This run uses the IHP SG13G2 PDK with a modified .lib file. The gates' delay, capacitance and power values were changed, so the results differ from those of the original IHP SG13G2. The other PDK files (.lef, .gds, wire RC) are unchanged.

===== config.mk =====
export PLATFORM = ihp-sg13g2
export DESIGN_NAME = read_arbiter
export DESIGN_NICKNAME = d
export VERILOG_FILES = /design/src/rtl/read_arbiter.sv
export SDC_FILE = /design/constraint.sdc
export NUM_CORES = 1
export LEC_CHECK = 0
export BUFFER_PORTS_ARGS = -buffer_cell sg13g2_buf_2
export CAP_MARGIN = 0
export CORE_MARGIN = 25
export CORE_UTILIZATION = 52
export CTS_BUF_LIST = sg13g2_buf_4 sg13g2_buf_8 sg13g2_buf_16
export CTS_CLUSTER_DIAMETER = 80
export DETAILED_ROUTE_END_ITERATION = 12
export LIB_FILES = /design/modified/sg13g2_stdcell_typ_1p20V_25C.lib
export PLACE_DENSITY = 0.86
export SLEW_MARGIN = 20
export SYNTH_ARGS = -nofsm -noshare
export SYNTH_HDL_FRONTEND = slang
export SYNTH_SLANG_ARGS = --single-unit

===== constraint.sdc =====
create_clock -name sys_clk -period 0.8 [get_ports sys_clk]
set_input_delay 0.2 -clock sys_clk [delete_from_list [all_inputs] [get_ports sys_clk]]
set_output_delay 0.2 -clock sys_clk [all_outputs]
set_load 0.02 [all_outputs]

===== src/rtl/read_arbiter.sv =====
// read_arbiter -- grants the shared read channel to one of three masters.
//
// The grant is held until the owner's burst completes (rd_state_refre) or
// the hold counter expires. After every release there is at least one idle
// cycle before the next grant.
//
// Request/grant semantics: a master requests by holding rd_req_x high. It
// owns the channel for as long as rd_grant shows its bit. Request changes
// during a grant, including the owner dropping its request, do not affect
// the grant. rd_state_refre is only honoured while a grant is active.
//
// Configuration macro: RD_ARB_ROUND_ROBIN_EN
//   defined   -> rotating priority, starting at last_id+1 (mod 3)
//   undefined -> fixed priority 0 > 1 > 2
//
// Parameters:
//   TIMEOUT_CYCLES  maximum number of GRANT cycles without burst completion (2..65535)
//
// Ports:
//   sys_clk         clock; all state changes on its rising edge
//   sys_rstn        asynchronous active-low reset
//   rd_req_0/1/2    per-master read requests
//   rd_state_refre  one-cycle pulse: last read beat of the burst was accepted
//   rd_grant        one-hot owner of the channel (000 = no owner)
//   rd_grant_id     binary owner index, valid while rd_busy=1
//   rd_busy         high while a grant is active
//   rd_timeout      one-cycle pulse when a grant is forcibly released
//   dbg_state_o     current FSM state (0 = IDLE, 1 = GRANT)
module read_arbiter #(
    parameter int TIMEOUT_CYCLES = 1024
) (
    input  logic       sys_clk,
    input  logic       sys_rstn,
    input  logic       rd_req_0,
    input  logic       rd_req_1,
    input  logic       rd_req_2,
    input  logic       rd_state_refre,
    output logic [2:0] rd_grant,
    output logic [1:0] rd_grant_id,
    output logic       rd_busy,
    output logic       rd_timeout,
    output logic       dbg_state_o
);

    typedef enum logic {
        IDLE  = 1'b0,
        GRANT = 1'b1
    } state_e;

    // Counter value on the last allowed GRANT cycle.
    localparam logic [15:0] HOLD_LAST = 16'(TIMEOUT_CYCLES - 1);

    state_e      state_q, state_d;
    logic [2:0]  grant_q, grant_d;
    logic [1:0]  grant_id_q, grant_id_d;
    logic        busy_q, busy_d;
    logic        timeout_q, timeout_d;
    logic [15:0] hold_cnt_q, hold_cnt_d;
    logic [1:0]  last_id_q, last_id_d;

    logic [2:0]  req;
    logic [1:0]  pick_id;

    assign req = {rd_req_2, rd_req_1, rd_req_0};

    // Selection of the winning requester. Only meaningful when |req.
    always_comb begin
        pick_id = 2'd0;
`ifdef RD_ARB_ROUND_ROBIN_EN
        // Search begins one past the last owner and wraps around.
        case (last_id_q)
            2'd0: begin
                if (req[1])      pick_id = 2'd1;
                else if (req[2]) pick_id = 2'd2;
                else             pick_id = 2'd0;
            end
            2'd1: begin
                if (req[2])      pick_id = 2'd2;
                else if (req[0]) pick_id = 2'd0;
                else             pick_id = 2'd1;
            end
            default: begin
                if (req[0])      pick_id = 2'd0;
                else if (req[1]) pick_id = 2'd1;
                else             pick_id = 2'd2;
            end
        endcase
`else
        if (req[0])      pick_id = 2'd0;
        else if (req[1]) pick_id = 2'd1;
        else             pick_id = 2'd2;
`endif
    end

    always_comb begin
        state_d    = state_q;
        grant_d    = grant_q;
        grant_id_d = grant_id_q;
        busy_d     = busy_q;
        timeout_d  = 1'b0;
        hold_cnt_d = hold_cnt_q;
        last_id_d  = last_id_q;

        case (state_q)
            IDLE: begin
                grant_d    = 3'b000;
                grant_id_d = 2'd0;
                busy_d     = 1'b0;
                if (|req) begin
                    state_d    = GRANT;
                    grant_d    = 3'b001 << pick_id;
                    grant_id_d = pick_id;
                    busy_d     = 1'b1;
                    hold_cnt_d = 16'd0;
                    last_id_d  = pick_id;
                end
            end
            GRANT: begin
                // Burst completion takes precedence over an expiring counter,
                // so a release on the last allowed cycle is not a timeout.
                if (rd_state_refre) begin
                    state_d    = IDLE;
                    grant_d    = 3'b000;
                    grant_id_d = 2'd0;
                    busy_d     = 1'b0;
                    hold_cnt_d = 16'd0;
                end else if (hold_cnt_q == HOLD_LAST) begin
                    state_d    = IDLE;
                    grant_d    = 3'b000;
                    grant_id_d = 2'd0;
                    busy_d     = 1'b0;
                    timeout_d  = 1'b1;
                    hold_cnt_d = 16'd0;
                end else begin
                    hold_cnt_d = hold_cnt_q + 16'd1;
                end
            end
            default: begin
                state_d = IDLE;
            end
        endcase
    end

    always_ff @(posedge sys_clk or negedge sys_rstn) begin
        if (!sys_rstn) begin
            state_q    <= IDLE;
            grant_q    <= 3'b000;
            grant_id_q <= 2'd0;
            busy_q     <= 1'b0;
            timeout_q  <= 1'b0;
            hold_cnt_q <= 16'd0;
            // Master 2 counts as the previous owner, so master 0 goes first.
            last_id_q  <= 2'd2;
        end else begin
            state_q    <= state_d;
            grant_q    <= grant_d;
            grant_id_q <= grant_id_d;
            busy_q     <= busy_d;
            timeout_q  <= timeout_d;
            hold_cnt_q <= hold_cnt_d;
            last_id_q  <= last_id_d;
        end
    end

    assign rd_grant    = grant_q;
    assign rd_grant_id = grant_id_q;
    assign rd_busy     = busy_q;
    assign rd_timeout  = timeout_q;
    assign dbg_state_o = state_q;

endmodule


===== ihp-sg13g2_excerpts/config.mk =====
# Excerpt of ihp-sg13g2/config.mk
# The design's config.mk overrides what is set with ?=.
export DONT_USE_CELLS += \
sg13g2_lgcp_1 \
sg13g2_sighold \
sg13g2_slgcp_1 \
sg13g2_dfrbp_2
export IO_PLACER_V ?= Metal2
export IO_PLACER_H ?= Metal3
export MIN_ROUTING_LAYER    ?= Metal2
export MAX_ROUTING_LAYER    ?= Metal5

===== ihp-sg13g2_excerpts/tech.lef =====
# Excerpt of ihp-sg13g2/lef/sg13g2_tech.lef
LAYER Metal1
  TYPE ROUTING ;
  DIRECTION HORIZONTAL ;
  PITCH 0.42 ;
  WIDTH 0.16 ;
END Metal1
LAYER Metal2
  TYPE ROUTING ;
  DIRECTION VERTICAL ;
  PITCH 0.48 ;
  WIDTH 0.20 ;
END Metal2
LAYER Metal3
  TYPE ROUTING ;
  DIRECTION HORIZONTAL ;
  PITCH 0.42 ;
  WIDTH 0.20 ;
END Metal3
LAYER Metal4
  TYPE ROUTING ;
  DIRECTION VERTICAL ;
  PITCH 0.48 ;
  WIDTH 0.20 ;
END Metal4
LAYER Metal5
  TYPE ROUTING ;
  DIRECTION HORIZONTAL ;
  PITCH 0.42 ;
  WIDTH 0.20 ;
END Metal5
# Excerpt of ihp-sg13g2/lef/sg13g2_stdcell.lef
SITE CoreSite
  CLASS CORE ;
  SIZE 0.48 BY 3.78 ;
END CoreSite

===== ihp-sg13g2_excerpts/setRC.tcl =====
# Excerpt of ihp-sg13g2/setRC.tcl
# kohm/um and pF/um, for estimates until the routed wires are extracted.
set_layer_rc -layer Metal2 -resistance 2.53519E-03 -capacitance 1.69121E-04
set_layer_rc -layer Metal3 -resistance 1.54329E-03 -capacitance 1.82832E-04
set_layer_rc -layer Metal4 -resistance 6.31424E-04 -capacitance 1.66454E-04
set_layer_rc -layer Metal5 -resistance 6.84051E-04 -capacitance 8.57431E-05
set_wire_rc -signal -resistance 2.07259E-03 -capacitance 1.73072E-04
set_wire_rc -clock -resistance 2.48603E-03 -capacitance 1.44812E-04

===== ihp-sg13g2_excerpts/modified/cells.lib =====
/* modified .lib (not the original values) */
/* An excerpt, not the whole library; the values are the modified ones that the flow read. It holds,
   for a selection of cell families, the type with the most total area after synthesis of the first
   run. It also covers part of the worst setup path after layout of the first run. Some of that
   path's arcs have their delay table, with only the index points near the path's slews and loads.
   The other tables are samples, cut to their first index points. Everything else is left out. */
/* /design/modified/sg13g2_stdcell_typ_1p20V_25C.lib (modified) */
library (sg13g2_stdcell_typ_1p20V_25C) {
  delay_model : table_lookup;
  capacitive_load_unit (1,pf);
  leakage_power_unit : "1pW";
  time_unit : "1ns";
  voltage_unit : "1V";
  nom_voltage : 1.2;
  power_lut_template (POWER_7x7ds1) {
    variable_1 : input_transition_time;
    variable_2 : total_output_net_capacitance;
  }
  lu_table_template (TIMING_DELAY_7x7ds1) {
    variable_1 : input_net_transition;
    variable_2 : total_output_net_capacitance;
  }
  power_lut_template (passive_POWER_7x1ds1) {
    variable_1 : input_transition_time;
  }
  cell (sg13g2_a21o_1) {
    area : 12.7008;
    cell_leakage_power : 115.556;
    pin (X) {
      direction : "output";
      function : "((A1*A2)+B1)";
      max_capacitance : 0.3;
      internal_power () {
        related_pin : "B1";
        rise_power (POWER_7x7ds1) {
          index_1 ("0.0186, 0.0966");
          index_2 ("0.001, 0.0234");
          values ( \
            "0.00497437, 0.00530558", \
            "0.004691, 0.0049721" \
          );
        }
      }
    }
    pin (A1) {
      direction : "input";
      capacitance : 0.0026904;
    }
    pin (A2) {
      direction : "input";
      capacitance : 0.00277927;
    }
    pin (B1) {
      direction : "input";
      capacitance : 0.00260531;
    }
  }
  cell (sg13g2_a21oi_2) {
    area : 14.5152;
    pin (Y) {
      direction : "output";
      function : "!((A1*A2)+B1)";
      max_capacitance : 0.6;
      timing () {
        related_pin : "A2";
        timing_sense : negative_unate;
        timing_type : combinational;
        cell_fall (TIMING_DELAY_7x7ds1) {
          index_1 ("0.0966, 0.174, 0.3294");
          index_2 ("0.001, 0.0468");
          values ( \
            "0.0439683, 0.1122", \
            "0.0554474, 0.132851", \
            "0.0712256, 0.166957" \
          );
        }
      }
    }
    pin (A1) {
      direction : "input";
      capacitance : 0.00575491;
    }
    pin (A2) {
      direction : "input";
      capacitance : 0.00601948;
    }
    pin (B1) {
      direction : "input";
      capacitance : 0.00558371;
    }
  }
  cell (sg13g2_and2_1) {
    area : 9.072;
    cell_leakage_power : 136.234;
    pin (X) {
      direction : "output";
      function : "(A*B)";
      max_capacitance : 0.3;
      timing () {
        related_pin : "A";
        timing_sense : positive_unate;
        timing_type : combinational;
        cell_rise (TIMING_DELAY_7x7ds1) {
          index_1 ("0.0186, 0.0966");
          index_2 ("0.001, 0.0234, 0.039");
          values ( \
            "0.0424304, 0.0864525, 0.114422", \
            "0.0630318, 0.107677, 0.135598" \
          );
        }
      }
    }
    pin (A) {
      direction : "input";
      capacitance : 0.00256799;
    }
    pin (B) {
      direction : "input";
      capacitance : 0.00256148;
    }
  }
  cell (sg13g2_buf_1) {
    area : 7.2576;
    cell_leakage_power : 93.7694;
    pin (X) {
      direction : "output";
      function : "A";
      max_capacitance : 0.3;
      timing () {
        related_pin : "A";
        timing_sense : positive_unate;
        timing_type : combinational;
        cell_rise (TIMING_DELAY_7x7ds1) {
          index_1 ("0.0186, 0.0966");
          index_2 ("0.001, 0.0234, 0.039");
          values ( \
            "0.0402577, 0.0934052, 0.128702", \
            "0.0672092, 0.120875, 0.156229" \
          );
        }
      }
    }
    pin (A) {
      direction : "input";
      capacitance : 0.00221812;
    }
  }
  cell (sg13g2_dfrbpq_1) {
    area : 48.9888;
    cell_leakage_power : 602.409;
    pin (Q) {
      direction : "output";
      function : "IQ";
      max_capacitance : 0.3;
      timing () {
        related_pin : "CLK";
        timing_sense : non_unate;
        timing_type : rising_edge;
        cell_rise (TIMING_DELAY_7x7ds1) {
          index_1 ("0.0186, 0.0966");
          index_2 ("0.001, 0.0234, 0.039");
          values ( \
            "0.0875347, 0.124071, 0.148328", \
            "0.108574, 0.145433, 0.169755" \
          );
        }
      }
    }
    pin (CLK) {
      direction : "input";
      capacitance : 0.0025758;
      internal_power () {
        rise_power (passive_POWER_7x1ds1) {
          index_1 ("0.0186, 0.0966");
          values ( \
            "0.00839557, 0.00810198" \
          );
        }
      }
    }
    pin (D) {
      direction : "input";
      capacitance : 0.00132025;
    }
    pin (RESET_B) {
      direction : "input";
      capacitance : 0.00473059;
    }
    ff (IQ,IQN) {
      clear : "RESET_B'";
      clocked_on : "CLK";
      next_state : "D";
    }
  }
  cell (sg13g2_inv_1) {
    area : 5.4432;
    cell_leakage_power : 72.4537;
    pin (Y) {
      direction : "output";
      function : "!(A)";
      max_capacitance : 0.3;
      timing () {
        related_pin : "A";
        timing_sense : negative_unate;
        timing_type : combinational;
        cell_rise (TIMING_DELAY_7x7ds1) {
          index_1 ("0.0186, 0.0966, 0.174");
          index_2 ("0.001, 0.0234, 0.039");
          values ( \
            "0.0178913, 0.0738603, 0.111479", \
            "0.0346551, 0.11082, 0.149938", \
            "0.0430296, 0.140096, 0.183776" \
          );
        }
      }
    }
    pin (A) {
      direction : "input";
      capacitance : 0.00217926;
    }
  }
  cell (sg13g2_mux2_1) {
    area : 18.144;
    cell_leakage_power : 137.95;
    pin (X) {
      direction : "output";
      function : "(!S*A0)+(S*A1)";
      max_capacitance : 0.3;
      timing () {
        related_pin : "A0";
        timing_sense : positive_unate;
        timing_type : combinational;
        cell_rise (TIMING_DELAY_7x7ds1) {
          index_1 ("0.0186, 0.0966");
          index_2 ("0.001, 0.0234");
          values ( \
            "0.0676534, 0.128128", \
            "0.0980647, 0.158824" \
          );
        }
      }
    }
    pin (A0) {
      direction : "input";
      capacitance : 0.00233566;
    }
    pin (A1) {
      direction : "input";
      capacitance : 0.00242307;
    }
    pin (S) {
      direction : "input";
      capacitance : 0.00424226;
    }
  }
  cell (sg13g2_nand2_1) {
    area : 7.2576;
    cell_leakage_power : 80.4331;
    pin (Y) {
      direction : "output";
      function : "!(A*B)";
      max_capacitance : 0.3;
    }
    pin (A) {
      direction : "input";
      capacitance : 0.00202015;
    }
    pin (B) {
      direction : "input";
      capacitance : 0.00208468;
    }
  }
  cell (sg13g2_nand3_1) {
    area : 9.072;
    pin (Y) {
      direction : "output";
      function : "!(A*B*C)";
      max_capacitance : 0.3;
      timing () {
        related_pin : "A";
        timing_sense : negative_unate;
        timing_type : combinational;
        cell_fall (TIMING_DELAY_7x7ds1) {
          index_1 ("0.0186, 0.0966");
          index_2 ("0.0234, 0.039");
          values ( \
            "0.142392, 0.215912", \
            "0.171494, 0.245432" \
          );
        }
      }
    }
    pin (A) {
      direction : "input";
      capacitance : 0.00201584;
    }
    pin (B) {
      direction : "input";
      capacitance : 0.00210664;
    }
    pin (C) {
      direction : "input";
      capacitance : 0.00208542;
    }
  }
  cell (sg13g2_nor4_2) {
    area : 21.7728;
    cell_leakage_power : 121.716;
    pin (Y) {
      direction : "output";
      function : "!(A+B+C+D)";
      max_capacitance : 0.6;
      timing () {
        related_pin : "B";
        timing_sense : negative_unate;
        timing_type : combinational;
        cell_rise (TIMING_DELAY_7x7ds1) {
          index_1 ("0.174, 0.3294");
          index_2 ("0.001, 0.0468");
          values ( \
            "0.118627, 0.343314", \
            "0.136828, 0.375526" \
          );
        }
      }
    }
    pin (A) {
      direction : "input";
      capacitance : 0.00552852;
    }
    pin (B) {
      direction : "input";
      capacitance : 0.00548847;
    }
    pin (C) {
      direction : "input";
      capacitance : 0.00544518;
    }
    pin (D) {
      direction : "input";
      capacitance : 0.00531261;
    }
  }
  cell (sg13g2_o21ai_1) {
    area : 9.072;
    cell_leakage_power : 73.4512;
    pin (Y) {
      direction : "output";
      function : "!((A1+A2)*B1)";
      max_capacitance : 0.3;
      timing () {
        related_pin : "A1";
        timing_sense : negative_unate;
        timing_type : combinational;
        cell_rise (TIMING_DELAY_7x7ds1) {
          index_1 ("0.0186, 0.0966");
          index_2 ("0.001, 0.0234");
          values ( \
            "0.0507995, 0.169957", \
            "0.0724647, 0.194584" \
          );
        }
      }
      internal_power () {
        related_pin : "B1";
        rise_power (POWER_7x7ds1) {
          index_1 ("0.0186, 0.0966, 0.174");
          index_2 ("0.001, 0.0234");
          values ( \
            "0.00108747, 0.00141724", \
            "0.000988987, 0.00126568", \
            "0.0010842, 0.0011728" \
          );
        }
      }
    }
    pin (A1) {
      direction : "input";
      capacitance : 0.00316926;
    }
    pin (A2) {
      direction : "input";
      capacitance : 0.00314016;
    }
    pin (B1) {
      direction : "input";
      capacitance : 0.00301705;
    }
  }
  cell (sg13g2_or2_1) {
    area : 9.072;
    cell_leakage_power : 96.5118;
    pin (X) {
      direction : "output";
      function : "(A+B)";
      max_capacitance : 0.3;
      timing () {
        related_pin : "B";
        timing_sense : positive_unate;
        timing_type : combinational;
        cell_fall (TIMING_DELAY_7x7ds1) {
          index_1 ("0.0186, 0.0966");
          index_2 ("0.001, 0.0234");
          values ( \
            "0.0851561, 0.149287", \
            "0.116797, 0.181785" \
          );
        }
      }
    }
    pin (A) {
      direction : "input";
      capacitance : 0.00204906;
    }
    pin (B) {
      direction : "input";
      capacitance : 0.00190661;
    }
  }
}

(results with the modified .lib)
# The excerpt's cells in the synthesized netlist of the first run
synth_cell_usage:
  columns: ["cell", "n", "area_um2"]
  rows:
  - ["dfrbpq_1", 22, 1077.8]
  - ["a21o_1", 10, 127.0]
  - ["o21ai_1", 10, 90.7]
  - ["nor4_2", 4, 87.1]
  - ["nand2_1", 10, 72.6]
  - ["mux2_1", 2, 36.3]
  - ["nand3_1", 4, 36.3]
  - ["inv_1", 6, 32.7]
  - ["buf_1", 4, 29.0]
  - ["and2_1", 2, 18.1]
  - ["or2_1", 2, 18.1]
  - ["a21oi_2", 1, 14.5]
  - ["types not in the excerpt (15)", 56, 553.2]
  - ["total", 133, 2193.4]

# Cell delays on the worst setup path of the routed design of the first run
# With extracted wires. A load is pins plus wire; the timer also models wire resistance, so a delay can differ from the table's value at that load.
layout_launch:
  path_type: "register -> register"
  launch_clock_arrival_ns: 0.1499
layout_arcs:
  columns: ["cell", "pins", "edges", "input_wire_delay_ns", "input_slew_ns", "load_cap_pF", "arc_delay_ns"]
  rows:
  - ["dfrbpq_1", "CLK -> Q", "rise -> rise", 0.0000, 0.0326, 0.0158, 0.1154]
  - ["nand3_1", "A -> Y", "rise -> fall", 0.0001, 0.0404, 0.0276, 0.1701]
  - ["nor4_2", "B -> Y", "fall -> rise", 0.0003, 0.1911, 0.0181, 0.2050]
  - ["a21oi_2", "A2 -> Y", "rise -> fall", 0.0002, 0.1688, 0.0242, 0.0933]
  - ["or2_1", "B -> X", "fall -> fall", 0.0005, 0.0643, 0.0016, 0.1053]
layout_path_end:
  arrival_ns: 0.8400
  required_time_ns: 0.8879
  slack_ns: 0.0479

(results with the modified .lib)
==> results of run 1 <==
==> metal layers <==
metal | vias up | track usage, % | part of all wire, %
Metal5 | - | 0 | 0
Metal4 | 0 | 0.03674 | 5.8
Metal3 | 46 | 7.032 | 42
Metal2 | 494 | 13.08 | 53
Metal1 | 548 | - | -
==> area by class of cell <==
cell class | instances | area [sq um]
fill | 188 | 1435
inverter | 6 | 32.66
multi-input combinational | 98 | 1027
clock buffer | 5 | 72.58
timing repair buffer | 28 | 234.1
sequential | 22 | 1078
clock inverter | 2 | 10.89
==> report_power, final <==
part	internal, mW	switching [mW]	total, mW
logic	0.139	0.272	0.411
clock network	0.138	0.229	0.367
registers	1.24	0.0447	1.28
total	1.52	0.546	2.06
==> cells by family after synthesis <==
kind of cell / Yosys count / share of synthesized area (%)
and+or+nand+nor: 62 / 28.29
DFF: 22 / 49.14
AOI/OAI and AO/OA: 34 / 16.37
buffers and inverters: 13 / 4.550
muxes: 2 / 1.654
==> stage by stage <==
stage               setup TNS, ns  power [mW]  hold WS, ns
finish                          0       2.062       0.1785
global route             -0.01599       2.171       0.1855
CTS                             0       2.073       0.1782
detailed placement              0       1.703       0.1732
global placement                0       1.675       0.1705
floorplan                       0       1.532       0.1571
==> synthesized netlist by cell type, drive strengths merged (4+ instances only) <==
cell and n:
nand4 4, nand3 4, nor3 9, nand2 11, o21ai 10, nor4 8, a21oi 9, nand2b 8
a22oi 5, a21o 10, buf 7, nor2 10, dfrbpq 22, inv 6
==> what timing repair did <==
| action | in CTS | in global routing |
|---|---|---|
| resized for setup | 0 | 1 |
| setup endpoints to repair | 0 | 2 |
| setup buffers | 0 | 0 |
==> final timing paths <==
check	depth (start not counted)	from	slack, ns	endpoint
max in group asynchronous	2	sys_rstn	0.44	hold_cnt_q[11]
min	1	rd_busy	0.18	rd_busy
min in group asynchronous	1	sys_rstn	0.21	hold_cnt_q[2]
max	4	hold_cnt_q[5]	0.05	dbg_state_o
min reg2reg	1	rd_busy	0.18	rd_busy
max reg2reg	4	hold_cnt_q[5]	0.05	dbg_state_o
==> state kept, by name, summed over array words and instances (netlist names) <==
name,flops
rd_busy,1
rd_timeout,1
dbg_state_o,1
rd_grant,2
hold_cnt_q,16
rd_grant_id,1
==> worst register-to-register path, stage delays in order (launching register included) <==
cell and delay, ns:
dfrbpq_1 0.12, nand3_1 0.17, nor4_2 0.21, a21oi_2 0.09, or2_1 0.11
==> impl_results.md, run 1 <==
- CP max FO: 5
- Root Buffer: buf_4
- Metal3 Wirelength: 1711 um
- Final Max Slew Viols: 0
- Req. time, crit path: 0.89 ns
- Total CTS buffers: 5
- Initial Util: 56.39%
- GRT Resource Usage Total: 4.853%
- Finished Core Util: 63.11%
- DRT Metal2 WL: 2155 um
- Post-route insts no fill: 161
- Input/output buffers: 13
- Proportion of synthesized chip area in sequential cells: 49.14%
- Core Area: 3890 sq um
- Final setup vio count: 0
- Pre-CTS setup slack: 0.01522 ns
- Final min period: 0.7521 ns
- Syn-to-layout area delta: 11.91%
- Primary FF master, synth: dfrbpq_1
- Sum of buffers and inverters on the critical path: 0
- Top Ports: 14
- Slowest-stage cell, CP: nor4_2
- Area leader, netlist: dfrbpq_1
- Leakage: 101.8 nW
- H-tree Lvls: 2
- CTS tree: done
- Max incr delay on CP: 0.20 ns
- Post-synthesis cell type count: 27
- Most area-consuming cells after synthesis: dfrbpq_1, a21o_1, o21ai_1, nor4_2, a21oi_1
- Unrepaired setup endpoints after global routing: yes
- Final instance area: 2455 sq um
- Initial antenna violation count: 0
- Clock Skews: 0.001307 ns
- Highest-count cells in the layout ignoring fill and taps: dfrbpq_1, buf_2, buf_1
- PwrDens: 839.8 nW/um^2
- Worst setup margin: 0.04788 ns
- Initial drt markers: 86
- Core Rows: 16
- Wire per inst: 25.48 um
- Cell Count Post-Placement: 154
- Tcrit/Tclk final: 94.01%
- Clk sinks: 22
- Hold WC Path Type: register to register
- Die Area: 13210 sq um
- Routed Antenna Nets: 0
- TAP cells: 0
- Worst path cell trace: nand3_1, nor4_2, a21oi_2, or2_1
- Latest clock arrival within the worst-skew pair: 0.15 ns
- Slew Limit Headroom: 90.25%
- Syn Area/Cell: 16.49 sq um
- CP Class: register to register
- Worst slew pin tran: 0.2445 ns
- Via density: 6.758
- Metal4 routed wirelength: 236 um
- Worst setup EP type: register
- Synthesized cell area: 2194 sq um
- GP Congestion: 0.4991
- Yosys reg bits: 22
- DP HPWL: 3140 um
- Area after DPL: 2361 sq um
- Hold_buf cts: 0
- Longest Clk Path Bufs: 2
- DR vias: 1088
- Total Wirelength: 4102 um
- Critical Path AT: 0.84 ns
- ANT cells: 0
- Final hold violations: 0
- Yosys warns: 1
- 1st-pass router iterations: 4
- Largest net degree at the start of global routing: 9
- Final net count: 167
- Worst-case vdd ir drop: 0.01372 V
- Max Freq: 1.330 GHz
- MaxCap Viol Count: 0
- Syn Inst Count: 133
- Worst-path clk slew: 0.03 ns
- Die height: 115.0 um
- Run status: finished, final reports clean
- First-pass GRT wire length: 6948 um
- Grt ovf: 0
- Vias in the first global route: 1095
- Startpoint types: register
- Max-fanout violation count: 0
- Die X-Extent: 115.0 um
- Family with the most delay on the worst path: simple AND/OR/NAND/NOR gates
- Yosys top cell area share: 49.14%
- Most common cell after layout, fill and taps aside: dfrbpq_1
- DRC: 0
- Share of layout cells above drive strength 1: 19.88%
- Synth Net Count: 139
(Power assumes the default switching activity.)
==> inputs of run 2 (changes only) <==
- CTS_BUF_LIST: sg13g2_buf_4 sg13g2_buf_8 sg13g2_buf_16 -> unset
(results with the modified .lib)
==> run 2 against run 1 <==
- worst setup slack lost 0.0069 ns
- via count is the same
- die area is the same
- flip-flop and latch count is the same
- sequential power is essentially flat
- global-route usage shrank 0.11 points
- core utilization shrank 0.51 points
- register-to-register slack is essentially flat
- critical path type unchanged
- maximum frequency shrank 0.92%
- cell count is the same
==> impl_results.md, run 2 (synthesis results as in run 1) <==
- Hold WC Path Type: register to register (unchanged)
- Critical Path AT: 0.85 ns (was 0.84 ns)
- Root Buffer: buf_2 (was buf_4)
- Worst-path clk slew: 0.05 ns (was 0.03 ns)
- CTS tree: done (unchanged)
- Die Area: 13210 sq um (unchanged)
- Worst-case vdd ir drop: 0.004924 V (was 0.01372 V)
- Initial antenna violation count: 0 (unchanged)
- Final setup vio count: 0 (unchanged)
- DP HPWL: 3140 um (unchanged)
- H-tree Lvls: 2 (unchanged)
- Final Max Slew Viols: 0 (unchanged)
- Clock Skews: 0.001303 ns (was 0.001307 ns)
- Grt ovf: 0 (unchanged)
- DRT Metal2 WL: 2126 um (was 2155 um)
- Max-fanout violation count: 0 (unchanged)
- Unrepaired setup endpoints after global routing: yes (unchanged)
- Metal3 Wirelength: 1768 um (was 1711 um)
- Area after DPL: 2361 sq um (unchanged)
- Via density: 6.758 (unchanged)
- GP Congestion: 0.4991 (unchanged)
- Top Ports: 14 (unchanged)
- Slew Limit Headroom: 90.27% (was 90.25%)
- Largest reg by FF count: hold_cnt_q (unchanged)
- Longest Clk Path Bufs: 2 (unchanged)
- Die height: 115.0 um (unchanged)
- Clk sinks: 22 (unchanged)
- Wire per inst: 25.07 um (was 25.48 um)
- TAP cells: 0 (unchanged)
- Initial Util: 56.39% (unchanged)
- Latest clock arrival within the worst-skew pair: 0.16 ns (was 0.15 ns)
- DR vias: 1088 (unchanged)
- PwrDens: 826.9 nW/um^2 (was 839.8 nW/um^2)
- Final net count: 167 (unchanged)
- Hold_buf cts: 0 (unchanged)
- Initial drt markers: 81 (was 86)
- Max Freq: 1.317 GHz (was 1.330 GHz)
- Metal4 routed wirelength: 142 um (was 236 um)
- Flip-flop count of the largest register after layout: 16 (unchanged)
- Total CTS buffers: 5 (unchanged)
- Core Area: 3890 sq um (unchanged)
- Input/output buffers: 13 (unchanged)
- Core Rows: 16 (unchanged)
- Finished Core Util: 62.59% (was 63.11%)
- CP Class: register to register (unchanged)
- Highest-count cells in the layout ignoring fill and taps: buf_2, dfrbpq_1, buf_1 (was dfrbpq_1, buf_2, buf_1)
- Run status: finished, final reports clean (unchanged)
- Filler cell count: 187 (was 188)
- Vias in the first global route: 1090 (was 1095)
- Most common cell after layout, fill and taps aside: buf_2 (was dfrbpq_1)
- Tcrit/Tclk final: 94.88% (was 94.01%)
- MaxCap Viol Count: 0 (unchanged)
- DRC: 0 (unchanged)
- Syn-to-layout area delta: 11.00% (was 11.91%)
- Die X-Extent: 115.0 um (unchanged)
- Req. time, crit path: 0.90 ns (was 0.89 ns)
- Routed Antenna Nets: 0 (unchanged)
- Worst setup EP type: register (unchanged)
- Total Wirelength: 4037 um (was 4102 um)
- Leakage: 102.9 nW (was 101.8 nW)
- 1st-pass router iterations: 4 (unchanged)
- ANT cells: 0 (unchanged)
- Share of layout cells above drive strength 1: 21.12% (was 19.88%)
- Final min period: 0.7591 ns (was 0.7521 ns)
- Worst slew pin tran: 0.2439 ns (was 0.2445 ns)
- Final hold violations: 0 (unchanged)
- Final instance area: 2435 sq um (was 2455 sq um)
- Largest net degree at the start of global routing: 9 (unchanged)
- Startpoint types: register (unchanged)
- First-pass GRT wire length: 6861 um (was 6948 um)
- CP max FO: 5 (unchanged)
- GRT Resource Usage Total: 4.741% (was 4.853%)
[run 2: cell count changes in the layout (fill, tap and decap cells not counted)]
cell,delta
buf_2,+7
buf_4,-5
inv_1,-2
[run 2: cell type report]
| cell class | instances | area [sq um] | area share, % |
|---|---|---|---|
| flip-flops and latches | 22 | 1078 | 44.26 |
| multi-input cells | 98 | 1027 | 42.18 |
| repair buffers | 28 | 234.1 | 9.613 |
| clock buffers | 7 | 63.50 | 2.608 |
| inverters | 6 | 32.66 | 1.341 |
[run 2: worst max-delay path: stages, from the launching register on]
cell and delay, ns:
dfrbpq_1 0.12, nand3_1 0.17, nor4_2 0.21, a21oi_2 0.09
or2_1 0.11
[run 2: worst paths after layout]
| kind | from | end | slack, ns | depth (start not counted) |
|---|---|---|---|---|
| worst max-delay path | hold_cnt_q[5] | dbg_state_o | 0.04 | 4 |
| max in group asynchronous | sys_rstn | rd_grant[2] | 0.44 | 2 |
| worst min-delay path | hold_cnt_q[4] | hold_cnt_q[4] | 0.18 | 2 |
| worst max register to register | hold_cnt_q[5] | dbg_state_o | 0.04 | 4 |
| worst min register to register | hold_cnt_q[4] | hold_cnt_q[4] | 0.18 | 2 |
| min in group asynchronous | sys_rstn | hold_cnt_q[2] | 0.21 | 1 |
[run 2: what timing repair did]
action / in CTS / in global routing
endpoints found under the setup margin: 0 / 1
resized for setup: 0 / 1
setup buffers: 0 / 0
[run 2: metrics by stage]
step,setup TNS (ns),power [mW],instances,setup WS [ns],hold WS (ns)
floorplan,0,1.532,133,0.1628,0.1571
global placement,0,1.675,154,0.03919,0.1705
detailed placement,0,1.703,154,0.01522,0.1732
CTS,0,2.020,161,0.05726,0.1808
global route,-0.02048,2.120,161,-0.01071,0.1856
finish,0,2.013,161,0.04094,0.1808
[run 2: where the power goes]
group / internal, mW / switching [mW]
Combinational: 0.139 / 0.270
Clock: 0.100 / 0.227
Sequential: 1.23 / 0.0442
Total: 1.47 / 0.541
[run 2: routing by layer]
metal / track usage, % / vias up / share of wire [%]
Metal1: - / 546 / -
Metal2: 12.56 / 501 / 53
Metal3: 7.032 / 41 / 44
Metal4: 0.03674 / 0 / 3.5
Metal5: 0 / - / 0
==> inputs of run 3 (changes only) <==
- BUFFER_PORTS_ARGS: -buffer_cell sg13g2_buf_2 -> -buffer_cell sg13g2_buf_4
(results with the modified .lib)
==> run 3 against run 2 <==
- highest routed layer unchanged
- flip-flop and latch count did not move
- die area did not move
- sequential share of layout area fell by 1.7 points
- combinational power rose by 9.8%
- non-clock buffer count rose by 2
- sequential power barely moved
- power rose by 2.3%
- maximum frequency rose by 0.94%
- clock power rose by 2%
- critical path depth did not move
- largest cell class unchanged
- core utilization rose by 2.5 points
==> impl_results.md, run 3 (synthesis results as in run 1) <==
- Top Ports: 14 (unchanged)
- PwrDens: 813.0 nW/um^2 (was 826.9 nW/um^2)
- Setup slack, reg-to-reg: 0.05 ns (was 0.04 ns)
- ANT cells: 0 (unchanged)
- Unrepaired setup endpoints after global routing: yes (unchanged)
- Clock group share of total power: 16.1% (was 16.3%)
- Flip-flop count of the largest register after layout: 16 (unchanged)
- Grt ovf: 0 (unchanged)
- P_sw: 0.5523 mW (was 0.5411 mW)
- Highest-count cells in the layout ignoring fill and taps: dfrbpq_1, buf_4, buf_2, buf_1 (was buf_2, dfrbpq_1, buf_1)
- Die X-Extent: 115.0 um (unchanged)
- Final total power: 2.059 mW (was 2.013 mW)
- Area after DPL: 2448 sq um (was 2361 sq um)
- Final min period: 0.7520 ns (was 0.7591 ns)
- Slew Limit Headroom: 88.75% (was 90.27%)
- GRT Resource Usage Total: 4.637% (was 4.741%)
- Via density: 6.601 (was 6.758)
- Gate power share: 21.8% (was 20.3%)
- Max-fanout violation count: 0 (unchanged)
- Worst hold slack: 0.1799 ns (was 0.1808 ns)
- Die height: 115.0 um (unchanged)
- Clk sinks: 22 (unchanged)
- Final net count: 169 (was 167)
- CTS tree: done (unchanged)
- Run status: finished, final reports clean (unchanged)
- Root Buffer: buf_2 (unchanged)
- DP HPWL: 3157 um (was 3140 um)
- Tcrit/Tclk final: 94.00% (was 94.88%)
- Most common cell after layout, fill and taps aside: dfrbpq_1 (was buf_2)
- Flop pwr share: 62.1% (was 63.4%)
- Routed Antenna Nets: 0 (unchanged)
- RR Endpoint: hold_cnt_q[14] (was dbg_state_o)
- 1st-pass router iterations: 4 (unchanged)
- Core Area: 3890 sq um (unchanged)
- Critical Path AT: 0.84 ns (was 0.85 ns)
- Initial Util: 56.39% (unchanged)
- Worst slew pin tran: 0.2821 ns (was 0.2439 ns)
- CP Class: register to register (unchanged)
- Final hold violations: 0 (unchanged)
- Worst r2r path cells: 4 (unchanged)
- Initial antenna violation count: 0 (unchanged)
- Worst setup EP type: register (unchanged)
- MaxCap Viol Count: 0 (unchanged)
- Vias in the first global route: 1068 (was 1090)
- Req. time, crit path: 0.89 ns (was 0.90 ns)
- Syn-to-layout area delta: 15.47% (was 11.00%)
- Worst-path clk slew: 0.06 ns (was 0.05 ns)
- Final Max Slew Viols: 0 (unchanged)
- Latest clock arrival within the worst-skew pair: 0.16 ns (about the same)
- Hold_buf cts: 0 (unchanged)
- Internal Pwr Total: 1.507 mW (was 1.472 mW)
- Max Freq: 1.330 GHz (was 1.317 GHz)
- Die Area: 13210 sq um (unchanged)
- Worst-case vdd ir drop: 0.01543 V (was 0.004924 V)
- Switch share: 26.82% (was 26.87%)
- Initial drt markers: 106 (was 81)
- DR vias: 1076 (was 1088)
- TAP cells: 0 (unchanged)
- Leakage: 94.77 nW (was 102.9 nW)
- Largest net degree at the start of global routing: 9 (unchanged)
- Final setup vio count: 0 (unchanged)
- GP Congestion: 0.4996 (was 0.4991)
- Longest Clk Path Bufs: 2 (unchanged)
- First-pass GRT wire length: 6703 um (was 6861 um)
- CP max FO: 7 (was 5)
- Total Wirelength: 4165 um (was 4037 um)
- Core Rows: 16 (unchanged)
- Share of layout cells above drive strength 1: 21.47% (was 21.12%)
- Largest reg by FF count: hold_cnt_q (unchanged)
- Total CTS buffers: 5 (unchanged)
- H-tree Lvls: 2 (unchanged)
- Wire per inst: 25.55 um (was 25.07 um)
- Clock Skews: 0.006977 ns (was 0.001303 ns)
- DRC: 0 (unchanged)
- Hold WC Path Type: primary input to async pin (was register to register)
- Input/output buffers: 13 (unchanged)
- Worst reg2reg startpoint: hold_cnt_q[10] (was hold_cnt_q[5])
- Startpoint types: register (unchanged)
- Final instance area: 2533 sq um (was 2435 sq um)
-- run 3: repair_timing --
action	CTS	global route
setup buffers	0	2
setup endpoints to repair	0	3
resized for setup	0	0
-- run 3: power by group through the flow --
stage,Clock [mW],Sequential [mW],Combinational [mW]
2_1_floorplan,0,1.35,0.186
3_3_place_gp,0,1.29,0.427
3_5_place_dp,0,1.29,0.450
4_1_cts,0.335,1.28,0.451
5_1_grt,0.380,1.29,0.493
6_report,0.332,1.28,0.449
-- run 3: area by class of cell --
cell class / instances / area [sq um]
Inverter: 6 / 32.66
Clock buffer: 7 / 63.50
Fill cell: 205 / 1357
Sequential cell: 22 / 1078
Timing Repair Buffer: 30 / 342.9
Multi-Input combinational cell: 98 / 1016
-- run 3: stage by stage --
stage	utilization (%)	setup TNS [ns]	setup slack (ns)	cells
2_1_floorplan	-	0	0.1628	133
3_3_place_gp	62.92	0	0.03686	154
3_5_place_dp	62.92	-0.009899	-0.005612	154
4_1_cts	64.55	0	0.04542	161
5_1_grt	65.11	-0.01914	-0.01093	163
6_report	65.11	0	0.04798	163
-- run 3: how the worst max path moves through the flow --
stage                    from        endpoint  slack (ns)
2_1_floorplan  rd_state_refre  hold_cnt_q[11]        0.16
3_3_place_gp         rd_req_1   hold_cnt_q[1]        0.04
3_5_place_dp         rd_req_1   hold_cnt_q[1]      -0.006
4_1_cts         hold_cnt_q[5]   hold_cnt_q[7]        0.05
5_1_grt        hold_cnt_q[10]  hold_cnt_q[13]       -0.01
6_report       hold_cnt_q[10]  hold_cnt_q[14]        0.05
-- run 3: critical path: stages, from the launching register on --
cell	delay, ns
dfrbpq_1	0.15
nand4_1	0.20
nor4_2	0.20
nand2_1	0.08
a22oi_1	0.05
-- run 3: routing by layer --
metal,GRT usage (%),routed length [um]
Metal5,0,0
Metal4,0.07348,136
Metal3,6.864,1820
Metal2,12.27,2208
